**src/rtl/mul_sched_pkg.sv**
```systemverilog
`default_nettype none
// ============================================================================
// Package     : mul_sched_pkg
// Description : Shared widths, pipeline/FIFO entry type and the approximate
//               12x12 product used by the shared-multiplier scheduler.
// Revision    : 1.0 - initial release
// ============================================================================
package mul_sched_pkg;

  localparam int W_OP   = 12;
  localparam int W_PROD = 24;
  // Id field is sized for up to 16 requesters; the top uses the low bits.
  localparam int W_ID   = 4;

  typedef struct packed {
    logic [W_ID-1:0]   id;
    logic              approx;
    logic [W_PROD-1:0] prod;
  } entry_t;

  // Approximate product: only the two top partial-product bits survive.
  function automatic logic [W_PROD-1:0] approx_mul12(input logic [W_OP-1:0] a,
                                                     input logic [W_OP-1:0] b);
    logic [W_PROD-1:0] r;
    r     = '0;
    r[22] = a[11] & b[11];
    r[21] = a[11] & b[10];
    return r;
  endfunction

endpackage
`default_nettype wire

```
**src/rtl/mul_sched_fifo.sv**
```systemverilog
`default_nettype none
// ============================================================================
// Module      : mul_sched_fifo
// Description : Synchronous FIFO with register-held head data and registered
//               full/empty/count flags. Pointers wrap modulo DEPTH.
// Revision    : 1.0 - initial release
// ============================================================================
module mul_sched_fifo #(
  parameter  int DEPTH = 4,
  parameter  int W     = 8,
  localparam int PW    = (DEPTH > 1) ? $clog2(DEPTH) : 1,
  localparam int CW    = $clog2(DEPTH + 1)
) (
  input  logic          clk,
  input  logic          rst,
  input  logic          i_push,
  input  logic [W-1:0]  i_data,
  input  logic          i_pop,
  output logic [W-1:0]  o_data,
  output logic          o_full,
  output logic          o_empty,
  output logic [CW-1:0] o_count
);

  logic [W-1:0]  r_mem [DEPTH];
  logic [PW-1:0] r_wr_ptr;
  logic [PW-1:0] r_rd_ptr;
  logic [CW-1:0] r_count;
  logic          r_full;
  logic          r_empty;
  logic          w_push;
  logic          w_pop;

  function automatic logic [PW-1:0] ptr_inc(input logic [PW-1:0] p);
    return (p == PW'(DEPTH - 1)) ? '0 : p + 1'b1;
  endfunction

  // A full FIFO accepts a push only when the head leaves in the same cycle.
  assign w_pop  = i_pop & ~r_empty;
  assign w_push = i_push & (~r_full | w_pop);

  // Storage array: data only, no reset needed.
  always_ff @(posedge clk) begin
    if (w_push) begin
      r_mem[r_wr_ptr] <= i_data;
    end
  end

  // Pointers, occupancy and flags; push+pop together leaves occupancy alone.
  always_ff @(posedge clk) begin
    if (rst) begin
      r_wr_ptr <= '0;
      r_rd_ptr <= '0;
      r_count  <= '0;
      r_full   <= 1'b0;
      r_empty  <= 1'b1;
    end else begin
      if (w_push) r_wr_ptr <= ptr_inc(r_wr_ptr);
      if (w_pop)  r_rd_ptr <= ptr_inc(r_rd_ptr);
      case ({w_push, w_pop})
        2'b10: begin
          r_count <= r_count + 1'b1;
          r_empty <= 1'b0;
          r_full  <= (r_count == CW'(DEPTH - 1));
        end
        2'b01: begin
          r_count <= r_count - 1'b1;
          r_full  <= 1'b0;
          r_empty <= (r_count == CW'(1));
        end
        default: ;
      endcase
    end
  end

  assign o_data  = r_mem[r_rd_ptr];
  assign o_full  = r_full;
  assign o_empty = r_empty;
  assign o_count = r_count;

endmodule
`default_nettype wire

```
**src/rtl/mul12u_share_sched.sv**
```systemverilog
`default_nettype none
// ============================================================================
// Module      : mul12u_share_sched
// Description : Shares one 12x12 unsigned multiplier among NREQ requesters.
//               Round-robin issue, LAT-stage result pipeline, in-order
//               response FIFO, credit-based flow control.
// Revision    : 1.0 - initial release
// ============================================================================
module mul12u_share_sched
  import mul_sched_pkg::*;
#(
  parameter  int NREQ       = 4,
  parameter  int LAT        = 2,
  parameter  int FIFO_DEPTH = 4,
  localparam int IDW        = $clog2(NREQ),
  localparam int CW         = $clog2(FIFO_DEPTH + 1)
) (
  input  logic                 clk,
  input  logic                 rst,
  input  logic [NREQ-1:0]      i_req_valid,
  output logic [NREQ-1:0]      o_req_ready,
  input  logic [NREQ*W_OP-1:0] i_req_a,
  input  logic [NREQ*W_OP-1:0] i_req_b,
  input  logic [NREQ-1:0]      i_req_approx,
  output logic                 o_rsp_valid,
  input  logic                 i_rsp_ready,
  output logic [IDW-1:0]       o_rsp_id,
  output logic [W_PROD-1:0]    o_rsp_o,
  output logic                 o_rsp_approx
);

  localparam int SW = IDW + 1;

  logic [IDW-1:0]    r_ptr;
  logic [CW-1:0]     r_cnt;
  logic [LAT-1:0]    r_pipe_vld;
  entry_t            r_pipe [LAT];

  logic [NREQ-1:0]   w_grant;
  logic [IDW-1:0]    w_gidx;
  logic [IDW-1:0]    w_scan;
  logic [SW-1:0]     w_sum;
  logic              w_found;
  logic              w_issue_ok;
  logic              w_accept;
  logic              w_pop;
  logic [W_OP-1:0]   w_a;
  logic [W_OP-1:0]   w_b;
  logic              w_ap;
  entry_t            w_new;
  entry_t            w_head;
  logic              w_full;
  logic              w_empty;
  logic [CW-1:0]     w_count;
  logic              w_unused;

  // Round-robin search from r_ptr; issue only while a credit is free.
  always_comb begin
    w_grant    = '0;
    w_gidx     = '0;
    w_found    = 1'b0;
    w_sum      = '0;
    w_scan     = '0;
    w_issue_ok = ~rst & (r_cnt < CW'(FIFO_DEPTH));
    for (int k = 0; k < NREQ; k++) begin
      w_sum = {1'b0, r_ptr} + SW'(k);
      if (w_sum >= SW'(NREQ)) w_sum = w_sum - SW'(NREQ);
      w_scan = w_sum[IDW-1:0];
      if (!w_found && i_req_valid[w_scan]) begin
        w_found = 1'b1;
        w_gidx  = w_scan;
      end
    end
    if (w_found && w_issue_ok) w_grant[w_gidx] = 1'b1;
  end

  assign o_req_ready = w_grant;
  assign w_accept    = |(i_req_valid & w_grant);

  // Winner's operands and the product computed in the accept cycle.
  always_comb begin
    w_a        = i_req_a[w_gidx*W_OP +: W_OP];
    w_b        = i_req_b[w_gidx*W_OP +: W_OP];
    w_ap       = i_req_approx[w_gidx];
    w_new      = '0;
    w_new.id   = W_ID'(w_gidx);
    w_new.approx = w_ap;
    w_new.prod = w_ap ? approx_mul12(w_a, w_b)
                      : W_PROD'(w_a) * W_PROD'(w_b);
  end

  // Pipeline valid bits: cleared on reset so nothing stale reaches the FIFO.
  always_ff @(posedge clk) begin
    if (rst) begin
      r_pipe_vld <= '0;
    end else begin
      r_pipe_vld[0] <= w_accept;
      for (int s = 1; s < LAT; s++) r_pipe_vld[s] <= r_pipe_vld[s-1];
    end
  end

  // Pipeline payload: qualified by the valid bits, so no reset needed.
  always_ff @(posedge clk) begin
    r_pipe[0] <= w_new;
    for (int s = 1; s < LAT; s++) r_pipe[s] <= r_pipe[s-1];
  end

  assign w_pop = o_rsp_valid & i_rsp_ready;

  // Credit counter tracks in-flight plus queued results; RR pointer advances past the winner.
  always_ff @(posedge clk) begin
    if (rst) begin
      r_cnt <= '0;
      r_ptr <= '0;
    end else begin
      case ({w_accept, w_pop})
        2'b10:   r_cnt <= r_cnt + 1'b1;
        2'b01:   r_cnt <= r_cnt - 1'b1;
        default: ;
      endcase
      if (w_accept) begin
        r_ptr <= (w_gidx == IDW'(NREQ - 1)) ? '0 : w_gidx + 1'b1;
      end
    end
  end

  mul_sched_fifo #(
    .DEPTH (FIFO_DEPTH),
    .W     ($bits(entry_t))
  ) u_fifo (
    .clk     (clk),
    .rst     (rst),
    .i_push  (r_pipe_vld[LAT-1]),
    .i_data  (r_pipe[LAT-1]),
    .i_pop   (w_pop),
    .o_data  (w_head),
    .o_full  (w_full),
    .o_empty (w_empty),
    .o_count (w_count)
  );

  assign o_rsp_valid  = ~rst & ~w_empty;
  assign o_rsp_id     = w_head.id[IDW-1:0];
  assign o_rsp_o      = w_head.prod;
  assign o_rsp_approx = w_head.approx;

  // FIFO status and spare id bits are not needed here; credits already bound occupancy.
  assign w_unused = &{1'b0, w_full, w_count, w_head.id};

endmodule
`default_nettype wire
```
**config.mk**
```make
export PLATFORM = ihp-sg13g2
export DESIGN_NAME = mul12u_share_sched
export DESIGN_NICKNAME = d
export VERILOG_FILES = /design/src/rtl/mul_sched_pkg.sv /design/src/rtl/mul_sched_fifo.sv /design/src/rtl/mul12u_share_sched.sv
export SDC_FILE = /design/constraint.sdc
export NUM_CORES = 1
export LEC_CHECK = 0
export BUFFER_PORTS_ARGS = -buffer_cell sg13g2_buf_4
export CAP_MARGIN = 20
export CELL_PAD_IN_SITES_DETAIL_PLACEMENT = 1
export CELL_PAD_IN_SITES_GLOBAL_PLACEMENT = 1
export CORE_AREA = 17 17 262 326
export DETAILED_ROUTE_END_ITERATION = 16
export DIE_AREA = 0 0 279 343
export HOLD_SLACK_MARGIN = 0.12
export MAX_ROUTING_LAYER = Metal4
export PLACE_DENSITY = 0.61
export SLEW_MARGIN = 10
export SYNTH_ARGS = -nofsm -noshare
export SYNTH_HDL_FRONTEND = slang
export SYNTH_SLANG_ARGS = --single-unit
export TNS_END_PERCENT = 5
```
**constraint.sdc**
```tcl
create_clock -name clk -period 10.5 [get_ports clk]
set_clock_uncertainty 0.1 [all_clocks]
set_input_delay 0.525 -clock clk [delete_from_list [all_inputs] [get_ports clk]]
set_output_delay 0.525 -clock clk [all_outputs]
set_load 0.01 [all_outputs]
```
==> results.cfg, run 1 <==
[floorplanning]
n_tap_cell = 0
io_pins = 139
core_area_um2 = 74800
initial_core_util_pct = 34.7
rows = 81
die_height_um = 343
dieArea_um2 = 95700
die_x_um = 279

[clock_tree]
cts_buffers = 49
clk_path_buf_depth = 3
path_clk_slew_ns = 0.02
clock_latency_ns = 0.29
cts_root_buf = buf_16
ctsResizeCount = 0
tritoncts = built
htree_levels = 5
cts_sinks = 180
postCtsSetupBuffers = 0

[logic_synthesis]
netlist_instances = 1625
synth.top_cell.area_share_pct = 33.9
synth_area_leaders = dfrbpq_1 34%, xnor2_1 11%, mux2_1 8.0%
synth_ff_type = dfrbpq_1
syn_area_per_cell_um2 = 16.0
ys_ff_latch = 180
syn_area_um2 = 26000
ys_warn_count = 1
synth_cell_types = 39
yosysTopAreaCell = dfrbpq_1
seq_area_frac_synth_pct = 33.9

[detailed_routing]
first_pass_iters = 4
route.detailed.drc = 0
wl_metal3_um = 23700
metal4WireLength_um = 636
wl_metal2_um = 29200
drt-initial-drc-count = 478
dr_total_vias = 11500
final_antenna_net_count = 0
via_per_inst = 5.84
wl_per_cell_um = 27.1
routed_wl_um = 53500

[layout]
syn2layout_area_growth_pct = 19.1
seq_area_um2 = 8820
layout_common_cells = 219 x nand2_1, 189 x xnor2_1, 180 x dfrbpq_1, 180 x tiehi, 138 x buf_4
diodes = 0
final_common_cell = nand2_1
drive_gt1_share_pct = 10.1
nets = 2070
fill_cells = 5185
multi_input_area_um2 = 15200

[timing]
hold_viol_final = 0
setup-tns-final_ns = 0
period_share_pct = 52.9
maxSlewViolCount = 0
tightest_slew_ns = 0.462
rsz0062_at_grt = false
relSlewSlack_pct = 81.6
setup_viol = 0
drv_fanout = 1
period_minus_slack_ns = 5.55
fmax_ghz = 0.180

[hold_path]
min_path_type = flip-flop to flip-flop

[run]
maxCapViolations = 0

[grt]
grt-ovfl-total = 0
grt_start_max_net_pins = 17
grt_pass1_wl_um = 84600
grt_pass1_vias = 12600
antenna_found_initial = 0
grt_use_total_pct = 10.2

[worst_setup_path]
worstPathArrival_ns = 5.63
end_kind = flip-flop
crit_type = input pin to flip-flop
worstPathRequired_ns = 10.57
slowest_stage = buf_1
slowest_delay_ns = 0.30
cp_common_cell = buf_1
crit_fanout = 8
critPathLaunchType = input pin

[placed_design]
gp_congestion = 0.763
post-dp-hpwl_um = 43500
io_buffer_count = 138

[outcome]
status = finished, violations left
violations = max-fanout violations
[metal layers]
metal / global-route usage [%] / vias up / part of all wire, %
Metal5: - / - / 0
Metal4: 0.00445 / 0 / 1.2
Metal1: - / 6235 / -
Metal3: 11.9 / 109 / 44
Metal2: 18.3 / 5172 / 54
[through the flow]
step | setup slack (ns) | hold WS, ns | instance area, µm² | util [%] | std cells
2_1_floorplan | 6.39 | 0.0836 | 27300 | - | 1804
3_3_place_gp | 4.77 | 0.0840 | 28300 | 37.8 | 1887
3_5_place_dp | 4.62 | 0.0848 | 28300 | 37.8 | 1887
4_1_cts | 4.93 | 0.121 | 31000 | 41.4 | 1973
5_1_grt | 4.54 | 0.120 | 31000 | 41.4 | 1973
6_report | 4.95 | 0.108 | 31000 | 41.4 | 1973
[flip-flops by register name (all words and copies together) (netlist names), named ones only]
name and count:
r_pipe_vld 2, u_fifo.r_mem 108, r_pipe 54, u_fifo.o_count 3
u_fifo.r_rd_ptr 2, u_fifo.o_empty 1, r_cnt 3, u_fifo.r_wr_ptr 2
u_fifo.o_full 1, r_ptr 2
[path summary, 6_finish.rpt]
kind / depth (start not counted) / start / end / slack [ns]
setup / recovery: 29 / i_req_valid[1] / r_pipe[0][23] / 4.95
hold / removal: 0 / r_pipe[0][22] / r_pipe[0][51] / 0.11
setup reg to reg: 28 / r_ptr[0] / r_pipe[0][23] / 5.07
hold reg to reg: 0 / r_pipe[0][22] / r_pipe[0][51] / 0.11
[worst max-delay path, delay by kind of cell]
family	cells	cell delay (ns)
AND/OR/NAND/NOR	4	0.52
multiplexers	1	0.26
XOR/XNOR	7	1.26
buffers and inverters	7	1.50
AO/OA/AOI/OAI	10	1.56
[cell families (layout without fill, tap and decap cells)]
group                  after synthesis  count (layout)  synth area share, %
XOR/XNOR                           249             249                 13.9
multiplexers                       169             169                 15.9
flip-flops                         180             180                 33.9
buffers and inverters              197             366                 7.59
AND/OR/NAND/NOR                    553             553                 17.7
other                                1             180               0.0279
AO/OA/AOI/OAI                      276             276                 10.9
[cells in the mapped netlist, types with 2 or more instances]
cell        n
a22oi_1    30
a21o_1     36
o21ai_1   106
or3_1       4
buf_4      24
nand2_1   219
dfrbpq_1  180
mux2_1    115
and4_1      2
nand3_1    21
mux4_1     54
buf_16      3
nor4_1     11
buf_2      22
nand2_2     3
a21oi_1    76
a21oi_2     4
or2_1      26
nor3_1     18
buf_1      80
nor2b_1    18
nand2b_1   29
a221oi_1   24
nor2_1    116
and2_1     38
and3_1      7
nand4_1    30
inv_1      49
or4_1       3
buf_8      18
nand3b_1    4
xnor2_1   189
xor2_1     60
[area by class of cell]
cell class | instances | area share [%]
Clock buffer | 49 | 7.18
Clock inverter | 12 | 0.211
Inverter | 50 | 0.920
Multi-Input combinational cell | 1247 | 49.1
Sequential cell | 180 | 28.5
Tie cell | 180 | 4.22
Timing Repair Buffer | 255 | 9.94
[timing repair]
action	4_1_cts	5_1_grt
hold buffers	25	0
endpoints found under the hold margin	25	0
setup endpoints to repair	0	0
Power of run 1 is not shown: default switching activity piles up to over one toggle a cycle in this logic, so the estimate is an artifact.
==> inputs of run 2 (changes only) <==
--- a/config.mk
+++ b/config.mk
@@ -14,7 +14,7 @@
 export DIE_AREA = 0 0 279 343
 export HOLD_SLACK_MARGIN = 0.12
 export MAX_ROUTING_LAYER = Metal4
-export PLACE_DENSITY = 0.61
+export PLACE_DENSITY = 0.64
 export SLEW_MARGIN = 10
 export SYNTH_ARGS = -nofsm -noshare
 export SYNTH_HDL_FRONTEND = slang
==> constraint.sdc (replaced) <==
create_clock -name clk -period 5.05 [get_ports clk]
set_clock_uncertainty 0.1 [all_clocks]
set_input_delay 0.2525 -clock clk [delete_from_list [all_inputs] [get_ports clk]]
set_output_delay 0.2525 -clock clk [all_outputs]
set_load 0.01 [all_outputs]
==> run 2 against run 1 <==
  * The flow still finishes with violations (max-fanout violations)
  * Via count is 0.95% higher
  * Highest routed layer unchanged
  * Cell count increased by 1.7%
  * Die area stayed put
  * Wire length is 1.7% higher
  * Sequential share of layout area down 0.27 points
  * Sequential cell count unchanged
  * Critical path depth decreased by 2
  * Worst hold slack better by 0.012 ns
==> results.cfg, run 2 (synthesis gave the netlist of run 1 again) <==
[worst_setup_path]
reg2reg_depth = 27
crit_type = flip-flop to flip-flop
path_depth = 27
worstPathRequired_ns = 5.12
crit_buf_inv = 4
r2r_start = r_ptr[0]
worstPathArrival_ns = 4.72
crit_fanout = 8
endpoint = r_pipe[0][23]
crit_family = compound AO/OA/AOI/OAI gates
slowest_delay_ns = 0.27
r2r_end = r_pipe[0][23]
critPathLaunchType = flip-flop
slowest_stage = mux4_1
ff2ff_setup_slack_ns = 0.40
cp-startpoint = r_ptr[0]
cp_common_cell = o21ai_1
end_kind = flip-flop

[detailed_routing]
wl_per_cell_um = 27.1
dr_total_vias = 11600
route.detailed.drc = 0
first_pass_iters = 4
wl_metal2_um = 30500
drt-initial-drc-count = 460
via_per_inst = 5.80
final_antenna_net_count = 0
wl_metal3_um = 23400
routed_wl_um = 54400
metal4WireLength_um = 596

[layout]
syn2layout_area_growth_pct = 20.3
top_register = u_fifo.r_mem
final_common_cell = nand2_1
layout_common_cells = 219 x nand2_1, 189 x xnor2_1, 180 x dfrbpq_1, 180 x tiehi, 138 x buf_4
fill_cells = 5191
seq_area_um2 = 8820
diodes = 0
nets = 2103
largest_registers = u_fifo.r_mem x108, r_pipe x54
multi_input_area_um2 = 15200
drive_gt1_share_pct = 10.6
largest_reg_flops = 108

[placed_design]
gp_congestion = 0.777
io_buffer_count = 138
post-dp-hpwl_um = 44500

[timing]
period_minus_slack_ns = 4.65
maxSlewViolCount = 0
whs_ns = 0.119
period_share_pct = 92.1
setup_viol = 0
relSlewSlack_pct = 81.9
tightest_slew_ns = 0.454
hold_viol_final = 0
fmax_ghz = 0.215
drv_fanout = 1
rsz0062_at_grt = true

[grt]
grt-ovfl-total = 0
grt_pass1_vias = 12700
antenna_found_initial = 1
grt_use_total_pct = 10.4
grt_pass1_wl_um = 85700
grt_start_max_net_pins = 17

[clock_tree]
cts_sinks = 180
clock_latency_ns = 0.29
tritoncts = built
htree_levels = 5
cts_buffers = 49
cts_root_buf = buf_16
clk_path_buf_depth = 3
path_clk_slew_ns = 0.02

[floorplanning]
initial_core_util_pct = 34.7
die_x_um = 279
dieArea_um2 = 95700
n_tap_cell = 0
core_area_um2 = 74800
die_height_um = 343
rows = 81
io_pins = 139

[outcome]
status = finished, violations left
violations = max-fanout violations

[run]
maxCapViolations = 0

[hold_path]
min_path_type = flip-flop to flip-flop
min-delay-start = r_pipe[0][2]
[run 2: changes by cell type in the layout (fill, tap and decap cells not counted), sizes merged]
cell	before	now
buf	279	309
dlygate4sd3	25	28
[run 2: worst register-to-register path: stages, from the launching register on]
cell and delay (ns):
dfrbpq_1 0.18, nand2b_1 0.11, and4_1 0.11, nor2_2 0.20, inv_8 0.08, buf_2 0.16
mux4_1 0.27, buf_2 0.18, buf_1 0.13, a22oi_1 0.07, o21ai_1 0.21, nand2_1 0.14
a21o_1 0.14, a221oi_1 0.19, xnor2_1 0.15, xnor2_1 0.14, xor2_1 0.15, xnor2_1 0.16
a221oi_1 0.22, o21ai_1 0.18, a221oi_1 0.22, o21ai_1 0.20, and2_1 0.16, o21ai_1 0.12
o21ai_1 0.12, o21ai_1 0.17, nand4_1 0.17, a21oi_2 0.08
[run 2: layer usage]
layer	vias to the layer above	share of wire (%)	GRT usage (%)
Metal1	6310	-	-
Metal2	5236	56	19.2
Metal3	79	43	11.6
Metal4	0	1.1	0.0356
Metal5	-	0	-
[run 2: worst min path at each step]
stage                    end  slack, ns  cells past startpoint
2_1_floorplan  r_pipe[0][29]       0.08                      0
3_3_place_gp   r_pipe[0][55]       0.08                      0
3_5_place_dp   r_pipe[0][32]       0.08                      0
4_1_cts        r_pipe[0][31]       0.14                      0
5_1_grt        r_pipe[0][31]       0.16                      0
6_report       r_pipe[0][31]       0.12                      0
[run 2: what timing repair did]
action / in CTS / in global routing
hold buffers: 28 / 0
setup buffers: 0 / 9
endpoints found under the hold margin: 32 / 0
setup endpoints to repair: 0 / 6
resized for setup: 0 / 4
[run 2: cell type report]
| class | instances | area share (%) |
|---|---|---|
| multi-input combinational | 1247 | 48.6 |
| sequential | 180 | 28.2 |
| timing repair buffer | 288 | 10.8 |
| clock buffer | 49 | 7.11 |
| tie | 180 | 4.18 |
| inverter | 50 | 0.911 |
| clock inverter | 12 | 0.209 |
[run 2: stage by stage]
stage	area, µm²	TNS [ns]	setup slack [ns]	utilization, %	cells
floorplan	27300	0	1.21	-	1804
global placement	28400	0	0.177	38.0	1908
detailed placement	28400	0	0.0628	38.0	1908
CTS	31200	0	0.199	41.7	1997
global route	31300	-0.0100	-0.0100	41.8	2006
finish	31300	0	0.399	41.8	2006
Power of run 2 is left out for the same reason.
==> inputs of run 3 (changes only) <==
--- a/config.mk
+++ b/config.mk
@@ -13,7 +13,6 @@
 export DETAILED_ROUTE_END_ITERATION = 16
 export DIE_AREA = 0 0 279 343
 export HOLD_SLACK_MARGIN = 0.12
-export MAX_ROUTING_LAYER = Metal4
 export PLACE_DENSITY = 0.64
 export SLEW_MARGIN = 10
 export SYNTH_ARGS = -nofsm -noshare
==> run 3 against run 2 <==
  * The run still ends with max-fanout violations unresolved
  * Largest cell class unchanged
  * Register-to-register slack better by 0.03 ns
  * Wire length is 0.15% higher
  * Worst hold slack better by 0.0034 ns
==> results.cfg, run 3 (synthesis gave the netlist of run 1 again) <==
[detailed_routing]
wl_metal2_um = 30500
first_pass_iters = 4
wl_metal3_um = 23400
via_per_inst = 5.80
dr_total_vias = 11700
wl_per_cell_um = 27.1
routed_wl_um = 54500
route.detailed.drc = 0
final_antenna_net_count = 0
drt-initial-drc-count = 507
metal4WireLength_um = 527

[worst_setup_path]
reg2reg_depth = 27
critPathLaunchType = flip-flop
worstPathArrival_ns = 4.69
worstPathRequired_ns = 5.12
crit_type = flip-flop to flip-flop
crit_fanout = 8
end_kind = flip-flop

[layout]
drive_gt1_share_pct = 10.7
diodes = 0
largest_reg_flops = 108
fill_cells = 5190
layout_common_cells = 219 x nand2_1, 189 x xnor2_1, 180 x dfrbpq_1, 180 x tiehi, 138 x buf_4
top_register = u_fifo.r_mem
largest_registers = u_fifo.r_mem x108, r_pipe x54
final_common_cell = nand2_1
final_cells = 2010
nets = 2107
syn2layout_area_growth_pct = 20.4

[clock_tree]
cts_root_buf = buf_16
clk_path_buf_depth = 3
htree_levels = 5
cts_buffers = 49
path_clk_slew_ns = 0.02
clock_latency_ns = 0.30
tritoncts = built
cts_sinks = 180

[grt]
grt_start_max_net_pins = 17
grt_pass1_vias = 12600
antenna_found_initial = 1
grt_pass1_wl_um = 85500
grt-ovfl-total = 0
grt_use_total_pct = 7.53

[timing]
rsz0062_at_grt = false
whs_ns = 0.123
drv_fanout = 1
fmax_ghz = 0.216
tightest_slew_ns = 0.448
setup-tns-final_ns = 0
setup_viol = 0
period_minus_slack_ns = 4.62
maxSlewViolCount = 0
relSlewSlack_pct = 82.1
hold_viol_final = 0
period_share_pct = 91.5

[floorplanning]
core_area_um2 = 74800
n_tap_cell = 0
dieArea_um2 = 95700
die_x_um = 279
io_pins = 139
rows = 81
die_height_um = 343
initial_core_util_pct = 34.7

[outcome]
violations = max-fanout violations
status = finished, violations left

[hold_path]
min_path_type = flip-flop to flip-flop
min_path_cells = 0

[placed_design]
gp_congestion = 0.614
io_buffer_count = 138
place_inst = 1908
post-dp-hpwl_um = 44500

[run]
maxCapViolations = 0
[run 3: cell count changes in the layout (fill, tap and decap cells not counted)]
cell / delta
buf_2: +2
buf_1: +2
[run 3: critical path: stages, from the launching register on]
cell and delay, ns:
dfrbpq_1 0.18, nand2b_1 0.10, nor2b_1 0.09, a22oi_1 0.14, buf_2 0.19, buf_1 0.16, mux4_1 0.31, buf_1 0.22
buf_1 0.14, nand4_1 0.13, a21oi_1 0.17, nor2_1 0.11, nand2b_1 0.12, xnor2_1 0.11, xnor2_1 0.15, a221oi_1 0.15
nor2_1 0.10, nand2b_1 0.17, a221oi_1 0.22, o21ai_1 0.18, a221oi_1 0.22, o21ai_1 0.21, and2_1 0.16, o21ai_1 0.12
o21ai_1 0.12, o21ai_1 0.17, nand4_1 0.17, a21oi_2 0.08
[run 3: area by class of cell]
| cell class | instances | area (µm²) | area share [%] |
|---|---|---|---|
| multi-input cells | 1247 | 15200 | 48.6 |
| clock inverters | 12 | 65.3 | 0.209 |
| repair buffers | 292 | 3400 | 10.9 |
| inverters | 50 | 285 | 0.910 |
| clock buffers | 49 | 2220 | 7.10 |
| tie cells | 180 | 1310 | 4.17 |
| flip-flops and latches | 180 | 8820 | 28.2 |
[run 3: per-layer routing]
| metal | vias to the layer above | GRT usage, % | share of wire (%) |
|---|---|---|---|
| Metal5 | - | 0 | 0 |
| Metal4 | 0 | 0.0356 | 0.97 |
| Metal1 | 6323 | - | - |
| Metal3 | 84 | 11.7 | 43 |
| Metal2 | 5244 | 19.1 | 56 |
[run 3: through the flow]
step	util, %	instance area, µm²	setup WS [ns]
after detailed placement	38.0	28400	0.0628
after CTS	41.7	31200	0.199
after global placement	38.0	28400	0.177
after floorplan	-	27300	1.21
after global routing	41.8	31300	0.00997
final	41.8	31300	0.428
[run 3: repair_timing]
item                                    in CTS  in global routing
resized for setup                            0                  5
hold endpoints to repair                    32                  0
hold buffers                                28                  0
endpoints found under the setup margin       0                  6
setup buffers                                0                 13
[run 3: worst paths after layout]
path                         to  slack (ns)    startpoint
setup / recovery  r_pipe[0][23]        0.43      r_ptr[0]
hold reg to reg   r_pipe[0][31]        0.12  r_pipe[0][2]
hold / removal    r_pipe[0][31]        0.12  r_pipe[0][2]
setup reg to reg  r_pipe[0][23]        0.43      r_ptr[0]
Power of run 3 is left out for the same reason.
